<file path="config.mk">
export PLATFORM = asap7
export DESIGN_NAME = blink_rate_selector
export DESIGN_NICKNAME = d
export VERILOG_FILES = /design/src/rtl/blink_pkg.sv /design/src/rtl/btn_debouncer.sv /design/src/rtl/blink_rate_selector.sv
export SDC_FILE = /design/constraint.sdc
export NUM_CORES = 1
export LEC_CHECK = 0
export BUFFER_PORTS_ARGS = -buffer_cell BUFx2_ASAP7_75t_R
export CAP_MARGIN = 15
export CORE_MARGIN = 1.5
export CORE_UTILIZATION = 46
export CORNER = BC
export DETAILED_ROUTE_END_ITERATION = 16
export GPL_TIMING_DRIVEN = 0
export REMOVE_ABC_BUFFERS = 1
export SYNTH_ARGS = -nofsm -noshare
export SYNTH_HDL_FRONTEND = slang
export SYNTH_SLANG_ARGS = --single-unit
export TNS_END_PERCENT = 10
</file>
<file path="constraint.sdc">
# times in ps, capacitances in fF
create_clock -name clk -period 235 [get_ports clk]
set_clock_uncertainty 15 [all_clocks]
set_input_delay 47 -clock clk [delete_from_list [all_inputs] [get_ports clk]]
set_output_delay 47 -clock clk [all_outputs]
set_load 2 [all_outputs]
</file>
<file path="src/rtl/blink_pkg.sv">
// Shared mode encoding and default timing constants for the LED blink-rate selector.
package blink_pkg;

  typedef enum logic [1:0] {
    MODE_OFF  = 2'd0,
    MODE_SLOW = 2'd1,
    MODE_FAST = 2'd2,
    MODE_ON   = 2'd3
  } blink_mode_t;

  localparam int DEFAULT_DEBOUNCE_CYCLES   = 50000;
  localparam int DEFAULT_SLOW_DIV          = 65536;
  localparam int DEFAULT_FAST_DIV          = 16384;
  localparam int DEFAULT_LONG_PRESS_CYCLES = 2000000;

  // Button presses cycle OFF -> SLOW -> FAST -> ON -> OFF; the 2-bit add wraps naturally.
  function automatic blink_mode_t nextMode(input blink_mode_t current);
    return blink_mode_t'(current + 2'd1);
  endfunction

endpackage

</file>
<file path="src/rtl/btn_debouncer.sv">
// Two-flop synchronizer, counter-based debouncer and registered rising-edge pulse
// for a raw push-button input.
module btn_debouncer import blink_pkg::*; #(
  parameter int DEBOUNCE_CYCLES = DEFAULT_DEBOUNCE_CYCLES
) (
  input  logic clk,
  input  logic rst,
  input  logic btn_raw,
  output logic btn_level,
  output logic btn_pulse
);

  localparam int            CW       = $clog2(DEBOUNCE_CYCLES + 1);
  localparam logic [CW-1:0] CNT_LAST = CW'(DEBOUNCE_CYCLES - 1);

  logic          sync1_q;
  logic          sync2_q;
  logic          level_q;
  logic          level_d;
  logic          levelDly_q;
  logic          pulse_q;
  logic [CW-1:0] cnt_q;
  logic [CW-1:0] cnt_d;

  // The level is accepted only after the synchronized input has disagreed with it
  // on DEBOUNCE_CYCLES consecutive edges; any agreement restarts the count.
  always_comb begin
    level_d = level_q;
    cnt_d   = '0;
    if (sync2_q != level_q) begin
      if (cnt_q == CNT_LAST) begin
        level_d = sync2_q;
      end else begin
        cnt_d = cnt_q + 1'b1;
      end
    end
  end

  always_ff @(posedge clk) begin
    if (rst) begin
      sync1_q    <= 1'b0;
      sync2_q    <= 1'b0;
      level_q    <= 1'b0;
      levelDly_q <= 1'b0;
      pulse_q    <= 1'b0;
      cnt_q      <= '0;
    end else begin
      sync1_q    <= btn_raw;
      sync2_q    <= sync1_q;
      level_q    <= level_d;
      cnt_q      <= cnt_d;
      levelDly_q <= level_q;
      pulse_q    <= level_q & ~levelDly_q;
    end
  end

  assign btn_level = level_q;
  assign btn_pulse = pulse_q;

endmodule

</file>
<file path="src/rtl/blink_rate_selector.sv">
// Push-button driven blink-mode selector with tick prescaler for the LED blinker.
// Optional long-press force-to-OFF is enabled by defining BLINK_LONG_PRESS_EN.
module blink_rate_selector import blink_pkg::*; #(
  parameter int DEBOUNCE_CYCLES   = DEFAULT_DEBOUNCE_CYCLES,
  parameter int SLOW_DIV          = DEFAULT_SLOW_DIV,
  parameter int FAST_DIV          = DEFAULT_FAST_DIV,
  parameter int LONG_PRESS_CYCLES = DEFAULT_LONG_PRESS_CYCLES
) (
  input  logic       clk,
  input  logic       rst,
  input  logic       btn_raw,
  output logic       btn_pulse,
  output logic [1:0] mode,
  output logic       tick,
  output logic       led_force
);

  localparam int            MAX_DIV   = (SLOW_DIV > FAST_DIV) ? SLOW_DIV : FAST_DIV;
  localparam int            PW        = $clog2(MAX_DIV);
  localparam logic [PW-1:0] SLOW_LAST = PW'(SLOW_DIV - 1);
  localparam logic [PW-1:0] FAST_LAST = PW'(FAST_DIV - 1);

  logic          btnLevel;
  logic          btnPulse;
  blink_mode_t   mode_q;
  blink_mode_t   mode_d;
  logic [PW-1:0] presc_q;
  logic [PW-1:0] presc_d;
  logic [PW-1:0] divLast;
  logic          tick_q;
  logic          tick_d;
  logic          ledForce_q;
  logic          running;

  btn_debouncer #(
    .DEBOUNCE_CYCLES(DEBOUNCE_CYCLES)
  ) u_debouncer (
    .clk      (clk),
    .rst      (rst),
    .btn_raw  (btn_raw),
    .btn_level(btnLevel),
    .btn_pulse(btnPulse)
  );

`ifdef BLINK_LONG_PRESS_EN
  localparam int            LW      = $clog2(LONG_PRESS_CYCLES + 1);
  localparam logic [LW-1:0] LP_MAX  = LW'(LONG_PRESS_CYCLES);
  localparam logic [LW-1:0] LP_LAST = LW'(LONG_PRESS_CYCLES - 1);

  logic [LW-1:0] lpCnt_q;
  logic [LW-1:0] lpCnt_d;
  logic          lpForce;

  // Saturating hold counter: the force fires on the single edge that reaches the limit.
  always_comb begin
    lpCnt_d = '0;
    lpForce = 1'b0;
    if (btnLevel) begin
      lpCnt_d = (lpCnt_q == LP_MAX) ? lpCnt_q : lpCnt_q + 1'b1;
      lpForce = (lpCnt_q == LP_LAST);
    end
  end

  always_ff @(posedge clk) begin
    if (rst) begin
      lpCnt_q <= '0;
    end else begin
      lpCnt_q <= lpCnt_d;
    end
  end
`else
  localparam int unusedLongPress = LONG_PRESS_CYCLES;
  logic          unusedBtnLevel;
  logic          lpForce;

  assign unusedBtnLevel = btnLevel;
  assign lpForce        = 1'b0;
`endif

  assign running = (mode_q == MODE_SLOW) || (mode_q == MODE_FAST);
  assign divLast = (mode_q == MODE_SLOW) ? SLOW_LAST : FAST_LAST;

  // A mode change (press or long-press force) always clears the prescaler and
  // suppresses the tick, so no tick ever comes from a previous mode's count.
  always_comb begin
    mode_d  = mode_q;
    presc_d = '0;
    tick_d  = 1'b0;
    if (btnPulse) begin
      mode_d = nextMode(mode_q);
    end else if (running) begin
      if (presc_q == divLast) begin
        tick_d = 1'b1;
      end else begin
        presc_d = presc_q + 1'b1;
      end
    end
    if (lpForce) begin
      mode_d  = MODE_OFF;
      presc_d = '0;
      tick_d  = 1'b0;
    end
  end

  always_ff @(posedge clk) begin
    if (rst) begin
      mode_q     <= MODE_OFF;
      presc_q    <= '0;
      tick_q     <= 1'b0;
      ledForce_q <= 1'b0;
    end else begin
      mode_q     <= mode_d;
      presc_q    <= presc_d;
      tick_q     <= tick_d;
      ledForce_q <= (mode_d == MODE_ON);
    end
  end

  assign btn_pulse = btnPulse;
  assign mode      = mode_q;
  assign tick      = tick_q;
  assign led_force = ledForce_q;

endmodule
</file>
Word-level counts from Yosys, hierarchy flattened. Cells that the tools add are included.

Equality and inequality tests: 6. $add $sub $neg: 3. Muxes and demuxes: 3. Bitwise logic cells: 4. Reductions and logical operators: 5.

Operators by type and width (count): $add A16 B1 Y16 const B (2); $eq A16 B16 Y1 (1); $eq A16 B16 Y1 const B (1); $mux W16 (1); $reduce_or A3 Y1 (2); $eq A2 B2 Y1 const B (2); $reduce_or A4 Y1 (1); $not A1 Y1 (3); $add A2 B1 Y2 const B (1); $eq A2 B1 Y1 const B (1); $mux W2 (1); $reduce_and A2 Y1 (1); $and A1 B1 Y1 (1); $logic_or A1 B1 Y1 (1); $mux W1 (1); $ne A1 B1 Y1 (1).

Input port bits: 3. Logic and storage cells: 31. Register bits after elaboration: 41. Output and inout port bits: 5.

Longest topological paths before layout. Gate-level depths: netlist of run 1.

Word-level depth: 4. Depth in mapped cells: 6.

Hierarchy. Synthesis of run 1 repeated with hierarchy kept, for this count alone.

Cell total of the unflattened synthesis: 182. Area, all modules: 26.667 µm².

Modules (own cells, without submodules): btn_debouncer (seq. area each 6.124 µm², instances 1, cells each 92, area an instance 13.603 µm²); blink_rate_selector (seq. area each 5.832 µm², instances 1, cells each 90, area an instance 13.064 µm²).

Worst setup path before layout of run 1. No wires, ideal clock.

Path kind: register -> register. Start: register presc_q[0]. End: register presc_q[14]. Cell stages (with the launch flop): 6. Setup time: 15.2 ps. Required time: 204.8 ps. Period minus slack after synthesis: 206.6 ps. Arrival: 176.4 ps. Path slack: 28.4 ps. Cell sequence: DFFHQNx1 OR5x1 BUFx6f OR4x2 XOR2x2 AND3x2.

Longest elaborated chain between the ends: 2. Elaborated cells on any way between the ends: 3. Classes of those cells: add/sub (1); eq/ne (1); reduce/logical (1).

Ends and longest elaborated chain: from (decl) (line blink_rate_selector.sv:27) `logic [PW-1:0] presc_q;`; from (signal assigned) (line blink_rate_selector.sv:113) `presc_q <= presc_d;`; parallel branches: the longest is 2 deep, another holds $add A16 B1 Y16.

Several ways; the timed one is not identified. A chain may end at the register's enable or synchronous reset.

Final worst setup path of run 1.
Start: register presc_q[0]. End: register presc_q[6].

Same word-level chain as after synthesis.

==> flow_metrics.env, run 1 <==
export IMPL_status="complete, no violations"
export IMPL_grt_pass1_wl_um=592
export IMPL_die_h_um=10.5
export IMPL_grt_pass1_vias=1452
export IMPL_yosys_warnings=1
export IMPL_finalWirelength_um=343
export IMPL_rsz0062_at_grt="no"
export IMPL_via_per_inst=6.34
export IMPL_wl_per_cell_um=1.41
export IMPL_final_cell_mix="DFFHQNx1, AND3x1, INVx1"
export IMPL_die_w_um=10.5
export IMPL_grtUsageTotal_pct=4.06
export IMPL_crit_chain="OR5x1 > OR4x2 > AO21x2 > AND4x2"
export IMPL_final_common_cell="DFFHQNx1"
export IMPL_worst_slack_ps=11.2
export IMPL_cts_resized=0
export IMPL_powerDensity_nw_per_um2=14000
export IMPL_setup_viol_count_final=0
export IMPL_end_kind="flip-flop"
export IMPL_synth_top_area_share_pct=46.0
export IMPL_place_congestion=0.506
export IMPL_cts_setup_buffers=0
export IMPL_place_hpwl_um=245
export IMPL_nets=193
export IMPL_placement_cell_area_um2=27.4
export IMPL_max_freq_mhz=4470
export IMPL_relSlewSlack_pct=71.9
export IMPL_critPathTopFamily="simple AND/OR/NAND/NOR gates"
export IMPL_htreeDepth=2
export IMPL_initial_core_util_pct=47.8
export IMPL_cts_sinks=41
export IMPL_drt_pass1_iter_count=4
export IMPL_clock_path_buffers=2
export IMPL_maxSlewViolCount=0
export IMPL_drt_iter0_markers=20
export IMPL_syn_inst=182
export IMPL_synth_cell_types=26
export IMPL_hp_class="in2reg"
export IMPL_clkSlewWorstSetupHoldPaths_ps=26
export IMPL_rows=27
export IMPL_yosysSeqAreaShare_pct=46.0
export IMPL_peakVddDrop_mv=2.97
export IMPL_grt_max_degree=18
export IMPL_synth_area_leaders="DFFHQNx1, XOR2x2, AND3x1"
export IMPL_cts_root_buf="BUFx2"
export IMPL_drv_cap=0
export IMPL_stdcell_area_um2=28.0
export IMPL_cp_num_buf_inv=0
export IMPL_finalCritPeriodShare_pct=95.2
export IMPL_cp_max_fo=12
export IMPL_tightest_slew_ps=90.0
export IMPL_cts_buffers=5
export IMPL_crit_required_ps=259
export IMPL_vias=1547
export IMPL_critPathSlowestCell="OR5x1"
export IMPL_insertedDiodeCount=0
export IMPL_core_um2=54.3
export IMPL_clock_latency_ps=38
export IMPL_dieArea_um2=111
export IMPL_synth_seq_cells=41
export IMPL_synth_area_um2=26.0
export IMPL_crit_arrival_ps=248
export IMPL_drc=0
export IMPL_avgSynthCellArea_um2=0.143
export IMPL_period_minus_slack_ps=224
export IMPL_final_setup_tns_ps=0
export IMPL_power_leakage_nw=16.2
export IMPL_grt_overflow_total=0
export IMPL_cts_tree="built"
export IMPL_yosysTopAreaCell="DFFHQNx1"
export IMPL_max_stage_delay_ps=53
export IMPL_startpoint_type="flip-flop"
export IMPL_area_growth_pct=7.85
export IMPL_antenna_left=0
export IMPL_post_place_ws_ps=12.3
export IMPL_finalHoldViolations=0
export IMPL_num_io_pins=8
export IMPL_drive_gt1_share_pct=30.5
export IMPL_portBuffers=7
export IMPL_worstSetupPathType="reg2reg"
## report_power, final
| part | internal, W | switching (W) |
|---|---|---|
| sequential | 0.000262 | 0.000000705 |
| combinational | 0.00000240 | 0.00000263 |
| clock | 0.0000445 | 0.0000814 |
## final cells by class
| type | instances | area, µm² |
|---|---|---|
| multi-input combinational | 117 | 12.6 |
| inverter | 17 | 0.744 |
| sequential | 41 | 12.0 |
| timing repair buffer | 8 | 0.583 |
| fill | 274 | 26.3 |
| tap | 54 | 1.57 |
| clock buffer | 7 | 0.554 |
## layer usage
| layer | vias up | wire (µm) | track usage, % |
|---|---|---|---|
| M1 | 649 | - | - |
| M2 | 826 | 143 | 8.68 |
| M3 | 61 | 168 | 7.95 |
| M4 | 11 | 23 | 1.72 |
| M5 | 0 | 7 | 1.40 |
| M6 | 0 | 0 | 0 |
| M7 | - | 0 | 0 |
## cells by family (layout without fill, tap and decap cells)
group	after synthesis	count (layout)	share of synthesized area [%]
XOR/XNOR	13	13	8.02
AND/OR/NAND/NOR	86	86	32.4
AO/OA/AOI/OAI	18	18	8.08
flip-flops	41	41	46.0
buffers and inverters	24	32	5.44
## per-stage QoR
stage / utilization, % / hold WS [ps] / total power, W / instances
after floorplan: - / 17.4 / 0.000276 / 175
after global placement: 50.4 / 18.4 / 0.000278 / 236
after detailed placement: 50.4 / 18.6 / 0.000278 / 236
after CTS: 51.4 / 1.29 / 0.000396 / 243
after global routing: 51.6 / 0.338 / 0.000403 / 244
final: 51.6 / 2.88 / 0.000393 / 244
## path summary, 6_finish.rpt
path	start	endpoint	slack, ps	cells after the start
worst max register to register	presc_q[0]$_SDFF_PP0_	presc_q[6]$_SDFF_PP0_	11	4
worst max-delay path	presc_q[0]$_SDFF_PP0_	presc_q[6]$_SDFF_PP0_	11	4
worst min-delay path	rst	u_debouncer.sync2_q$_SDFF_PP0_	3	2
worst min register to register	u_debouncer.sync1_q$_SDFF_PP0_	u_debouncer.sync2_q$_SDFF_PP0_	19	1
## timing repair
action | in CTS | in global routing
hold endpoints to repair | 0 | 1
endpoints found under the setup margin | 0 | 0
hold buffers | 0 | 1
## cells in the mapped netlist
library cell,number
DFFHQNx1,41
AND3x1,18
INVx1,17
OR4x1,12
OAI21x1,11
OR3x1,11
XOR2x2,10
NAND2x1,9
AND2x2,7
AND3x2,6
AND4x2,5
OR5x1,5
BUFx2,4
AO21x1,3
NOR2x1,3
OR2x2,3
XNOR2x2,3
BUFx6f,2
NOR3x1,2
OA211x2,2
OR3x4,2
OR4x2,2
AO21x2,1
BUFx3,1
NOR2x2,1
OA31x2,1
## sequential cells by signal, indices dropped and copies added, names as in the netlist
| register | flops |
|---|---|
| tick | 1 |
| u_debouncer.btn_pulse | 1 |
| u_debouncer.sync1_q | 1 |
| mode | 2 |
| led_force | 1 |
| u_debouncer.btn_level | 1 |
| presc_q | 16 |
| u_debouncer.cnt_q | 16 |
| u_debouncer.levelDly_q | 1 |
| u_debouncer.sync2_q | 1 |
No activity file was read; power rests on OpenSTA's default activity.
==> run 2, diff against run 1 <==
==> constraint.sdc (replaced) <==
# times in ps, capacitances in fF
create_clock -name clk -period 235 [get_ports clk]
set_clock_uncertainty 15 [all_clocks]
set_input_delay 23.5 -clock clk [delete_from_list [all_inputs] [get_ports clk]]
set_output_delay 23.5 -clock clk [all_outputs]
set_load 2 [all_outputs]
==> run 2 against run 1 <==
Against the previous run:
- routed wire length unchanged
- clock-buffer cell count unchanged
- largest cell class unchanged
- sequential power about the same
- cell count grew 1.2%
- sequential cell count stayed put
- non-clock buffer count increased by 3
- worst setup slack improved by 1.8 ps
==> flow_metrics.env, run 2 (synthesis results as in run 1) <==
export IMPL_status="complete, no violations"
export IMPL_initial_core_util_pct=47.8
export IMPL_die_h_um=10.5
export IMPL_drv_cap=0
export IMPL_portBuffers=7
export IMPL_maxSlewViolCount=0
export IMPL_num_io_pins=8
export IMPL_rows=27
export IMPL_clkSlewWorstSetupHoldPaths_ps=26
export IMPL_core_um2=54.3
export IMPL_nets=196
export IMPL_drt_iter0_markers=35
export IMPL_finalWirelength_um=343
export IMPL_grt_pass1_vias=1475
export IMPL_p_sw_share_pct=21.6
export IMPL_clkPwrFrac_pct=32.0
export IMPL_grt_overflow_total=0
export IMPL_drt_pass1_iter_count=3
export IMPL_p_comb_share_pct=1.6
export IMPL_relSlewSlack_pct=71.9
export IMPL_startpoint_type="flip-flop"
export IMPL_clock_path_buffers=2
export IMPL_final_common_cell="DFFHQNx1"
export IMPL_die_w_um=10.5
export IMPL_fin_util_pct=52.0
export IMPL_insertedDiodeCount=0
export IMPL_final_setup_tns_ps=0
export IMPL_rsz0062_at_grt="no"
export IMPL_drive_gt1_share_pct=31.6
export IMPL_vias=1562
export IMPL_grtUsageTotal_pct=4.11
export IMPL_worstSetupPathType="reg2reg"
export IMPL_cts_root_buf="BUFx2"
export IMPL_finalHoldViolations=0
export IMPL_drc=0
export IMPL_crit_arrival_ps=246
export IMPL_wl_per_cell_um=1.39
export IMPL_worst_hold_slack_ps=2.67
export IMPL_clock_latency_ps=39
export IMPL_htreeDepth=2
export IMPL_final_cell_mix="DFFHQNx1, AND3x1, INVx1, BUFx2, OR4x1"
export IMPL_dpl_cell_count=236
export IMPL_tightest_slew_ps=89.9
export IMPL_net_switching_power_w=0.0000852
export IMPL_powerDensity_nw_per_um2=14000
export IMPL_via_per_inst=6.32
export IMPL_cts_resized=0
export IMPL_antenna_left=0
export IMPL_place_hpwl_um=245
export IMPL_area_growth_pct=8.70
export IMPL_end_kind="flip-flop"
export IMPL_period_minus_slack_ps=222
export IMPL_power_leakage_nw=16.4
export IMPL_cts_tree="built"
export IMPL_grt_pass1_wl_um=603
export IMPL_hp_class="in2reg"
export IMPL_grt_max_degree=18
export IMPL_instances_no_fill=247
export IMPL_cts_setup_buffers=0
export IMPL_crit_required_ps=259
export IMPL_cts_sinks=41
export IMPL_finalCritPeriodShare_pct=94.5
export IMPL_place_congestion=0.506
export IMPL_intPower_w=0.000309
export IMPL_p_seq_share_pct=66.5
export IMPL_max_freq_mhz=4500
export IMPL_dieArea_um2=111
export IMPL_postCtsHoldBufs=4
export IMPL_cp_max_fo=12
export IMPL_peakVddDrop_mv=2.98
export IMPL_setup_viol_count_final=0
export IMPL_cts_buffers=5
## run 2: changes by cell type in the layout (fill, tap and decap cells not counted)
cell / before / now
BUFx2: 14 / 17
## run 2: cell type report
cell class | instances | area, µm²
fill | 275 | 26.1
timing repair buffer | 11 | 0.802
sequential | 41 | 12.0
inverter | 17 | 0.744
tap | 54 | 1.57
clock buffer | 7 | 0.554
multi-input combinational | 117 | 12.6
## run 2: power by group through the flow
stage	sequential, W	clock [W]	combinational, W
finish	0.000262	0.000126	0.00000616
global placement	0.000273	0	0.00000468
detailed placement	0.000273	0	0.00000476
CTS	0.000262	0.000129	0.00000619
global route	0.000262	0.000135	0.00000651
floorplan	0.000273	0	0.00000313
## run 2: worst paths after layout
| check | startpoint | end | slack [ps] | cells past startpoint |
|---|---|---|---|---|
| min reg2reg | u_debouncer.sync1_q$_SDFF_PP0_ | u_debouncer.sync2_q$_SDFF_PP0_ | 19 | 1 |
| min | rst | u_debouncer.sync2_q$_SDFF_PP0_ | 3 | 4 |
| max | presc_q[0]$_SDFF_PP0_ | presc_q[6]$_SDFF_PP0_ | 13 | 4 |
| max reg2reg | presc_q[0]$_SDFF_PP0_ | presc_q[6]$_SDFF_PP0_ | 13 | 4 |
## run 2: worst max-delay path, stage by stage (launching register included)
cell and delay (ps):
DFFHQNx1 52, OR5x1 53, OR4x2 45, AO21x2 33, AND4x2 20
## run 2: routing by layer
| metal | wire (µm) | up-vias | track usage (%) |
|---|---|---|---|
| M7 | 0 | - | 0 |
| M6 | 0 | 0 | 0 |
| M5 | 7 | 0 | 1.40 |
| M4 | 21 | 11 | 1.72 |
| M3 | 170 | 62 | 8.09 |
| M2 | 144 | 834 | 8.81 |
| M1 | - | 655 | - |
## run 2: per-stage QoR
| step | power [W] | worst slack, ps | instance area [µm²] |
|---|---|---|---|
| after global routing | 0.000404 | 6.32 | 28.2 |
| after global placement | 0.000278 | 14.0 | 27.4 |
| after floorplan | 0.000276 | 22.2 | 25.3 |
| after detailed placement | 0.000278 | 12.3 | 27.4 |
| after CTS | 0.000397 | 14.6 | 28.2 |
| final | 0.000395 | 13.0 | 28.2 |
==> run 3, diff against run 2 <==
--- a/config.mk
+++ b/config.mk
@@ -10,6 +10,7 @@
 export CORE_MARGIN = 1.5
 export CORE_UTILIZATION = 46
 export CORNER = BC
+export CTS_BUF_LIST = BUFx16f_ASAP7_75t_R
 export DETAILED_ROUTE_END_ITERATION = 16
 export GPL_TIMING_DRIVEN = 0
 export REMOVE_ABC_BUFFERS = 1
==> constraint.sdc (replaced) <==
# times in ps, capacitances in fF
create_clock -name clk -period 235 [get_ports clk]
set_clock_uncertainty 15 [all_clocks]
set_input_delay 23.5 -clock clk [delete_from_list [all_inputs] [get_ports clk]]
set_output_delay 23.5 -clock clk [all_outputs]
set_load 1 [all_outputs]
==> run 3 against run 2 <==
Against the previous run:
- maximum frequency shrank 0.61%
- highest routed layer unchanged
- clock power grew 140%
- register-to-register slack is essentially flat
- largest cell class unchanged
- hold slack lost 1.4 ps
- combinational power shrank 6.3%
==> flow_metrics.env, run 3 (synthesis results as in run 1) <==
export IMPL_status="complete, no violations"
export IMPL_rsz0062_at_grt="no"
export IMPL_portBuffers=7
export IMPL_finalWirelength_um=340
export IMPL_critPathTopFamily="simple AND/OR/NAND/NOR gates"
export IMPL_die_h_um=10.5
export IMPL_seqCellArea_um2=12.0
export IMPL_rows=27
export IMPL_drv_cap=0
export IMPL_post_place_ws_ps=12.3
export IMPL_cts_tree="built"
export IMPL_cts_sinks=41
export IMPL_drive_gt1_share_pct=30.7
export IMPL_end_kind="flip-flop"
export IMPL_dieArea_um2=111
export IMPL_cp_max_fo=12
export IMPL_crit_chain="OR5x1 > OR4x2 > AO21x2 > AND4x2"
export IMPL_final_setup_tns_ps=0
export IMPL_via_per_inst=6.12
export IMPL_powerDensity_nw_per_um2=19500
export IMPL_initial_core_util_pct=47.8
export IMPL_core_um2=54.3
export IMPL_finalHoldViolations=0
export IMPL_drt_pass1_iter_count=4
export IMPL_grt_pass1_wl_um=599
export IMPL_clkSlewWorstSetupHoldPaths_ps=8
export IMPL_place_hpwl_um=245
export IMPL_setup_viol_count_final=0
export IMPL_drc=0
export IMPL_period_minus_slack_ps=223
export IMPL_nets=195
export IMPL_vias=1505
export IMPL_max_freq_mhz=4480
export IMPL_antenna_left=0
export IMPL_dr_wl_m3_um=165
export IMPL_m4_length_um=18
export IMPL_crit_arrival_ps=234
export IMPL_place_congestion=0.506
export IMPL_maxSlewViolCount=0
export IMPL_startpoint_type="flip-flop"
export IMPL_insertedDiodeCount=0
export IMPL_cp_num_buf_inv=0
export IMPL_clock_latency_ps=31
export IMPL_hp_class="in2reg"
export IMPL_wl_m2_um=146
export IMPL_peakVddDrop_mv=5.00
export IMPL_grt_overflow_total=0
export IMPL_final_cell_mix="DFFHQNx1, INVx1, AND3x1"
export IMPL_worst_slack_ps=11.7
export IMPL_critPathSlowestCell="OR5x1"
export IMPL_finalCritPeriodShare_pct=95.0
export IMPL_wl_per_cell_um=1.38
export IMPL_max_stage_delay_ps=53
export IMPL_grt_pass1_vias=1465
export IMPL_drt_iter0_markers=31
export IMPL_crit_required_ps=246
export IMPL_cts_root_buf="BUFx16f"
export IMPL_relSlewSlack_pct=72.0
export IMPL_worstSetupPathType="reg2reg"
export IMPL_multiInputGateArea_um2=12.6
export IMPL_grt_max_degree=18
export IMPL_tightest_slew_ps=89.5
export IMPL_area_growth_pct=12.8
export IMPL_cts_buffers=5
export IMPL_num_io_pins=8
export IMPL_power_leakage_nw=17.7
export IMPL_num_fill_cells=268
export IMPL_die_w_um=10.5
export IMPL_clock_path_buffers=2
export IMPL_htreeDepth=2
export IMPL_grtUsageTotal_pct=4.18
export IMPL_final_common_cell="DFFHQNx1"
export IMPL_cts_setup_buffers=0
run 3: cell count changes in the layout (fill, tap and decap cells not counted), sizes merged:
cell and change:
BUF -3, INV +2
run 3: final timing paths:
check	slack, ps	from	endpoint	cells past startpoint
max reg2reg	12	presc_q[0]$_SDFF_PP0_	presc_q[6]$_SDFF_PP0_	4
min reg2reg	19	u_debouncer.sync1_q$_SDFF_PP0_	u_debouncer.sync2_q$_SDFF_PP0_	1
max	12	presc_q[0]$_SDFF_PP0_	presc_q[6]$_SDFF_PP0_	4
min	1	btn_raw	u_debouncer.sync1_q$_SDFF_PP0_	3
run 3: metrics by stage:
stage / utilization, % / power, W / hold slack, ps / cells / cell area [µm²]
floorplan: - / 0.000276 / 3.71 / 175 / 25.3
global placement: 50.4 / 0.000278 / 18.4 / 236 / 27.4
detailed placement: 50.4 / 0.000278 / 18.6 / 236 / 27.4
CTS: 54.0 / 0.000575 / 0.0743 / 246 / 29.3
global route: 54.0 / 0.000582 / 0.499 / 246 / 29.3
finish: 54.0 / 0.000571 / 1.29 / 246 / 29.3
run 3: where the power goes:
part           internal [W]  switching [W]  leakage, nW
Clock              0.000196       0.000103         1.68
Combinational    0.00000294     0.00000282         9.23
Sequential         0.000266    0.000000702         6.76
run 3: worst reg2reg max path: cells and delay by family (launching register included):
kind | cells | stage delay (ps)
simple gates | 3 | 122
flops | 1 | 48
compound gates | 1 | 34
run 3: what timing repair did:
item | CTS | global route
hold buffers | 3 | 0
resized for setup | 0 | 0
hold endpoints to repair | 5 | 0
run 3: routing by layer:
metal	track usage (%)	share of wire (%)	vias up
M1	-	-	653
M2	8.75	43	786
M3	8.07	49	52
M4	1.72	5.3	14
M5	1.93	2.6	0
M6	0	0	0
M7	0	0	-
run 3: cell type report:
cell class | count | share of cell area, %
clock inverters | 2 | 0.348
inverters | 17 | 2.54
well taps | 54 | 5.37
multi-input cells | 117 | 43.0
clock buffers | 5 | 5.47
flip-flops and latches | 41 | 40.8
repair buffers | 10 | 2.49
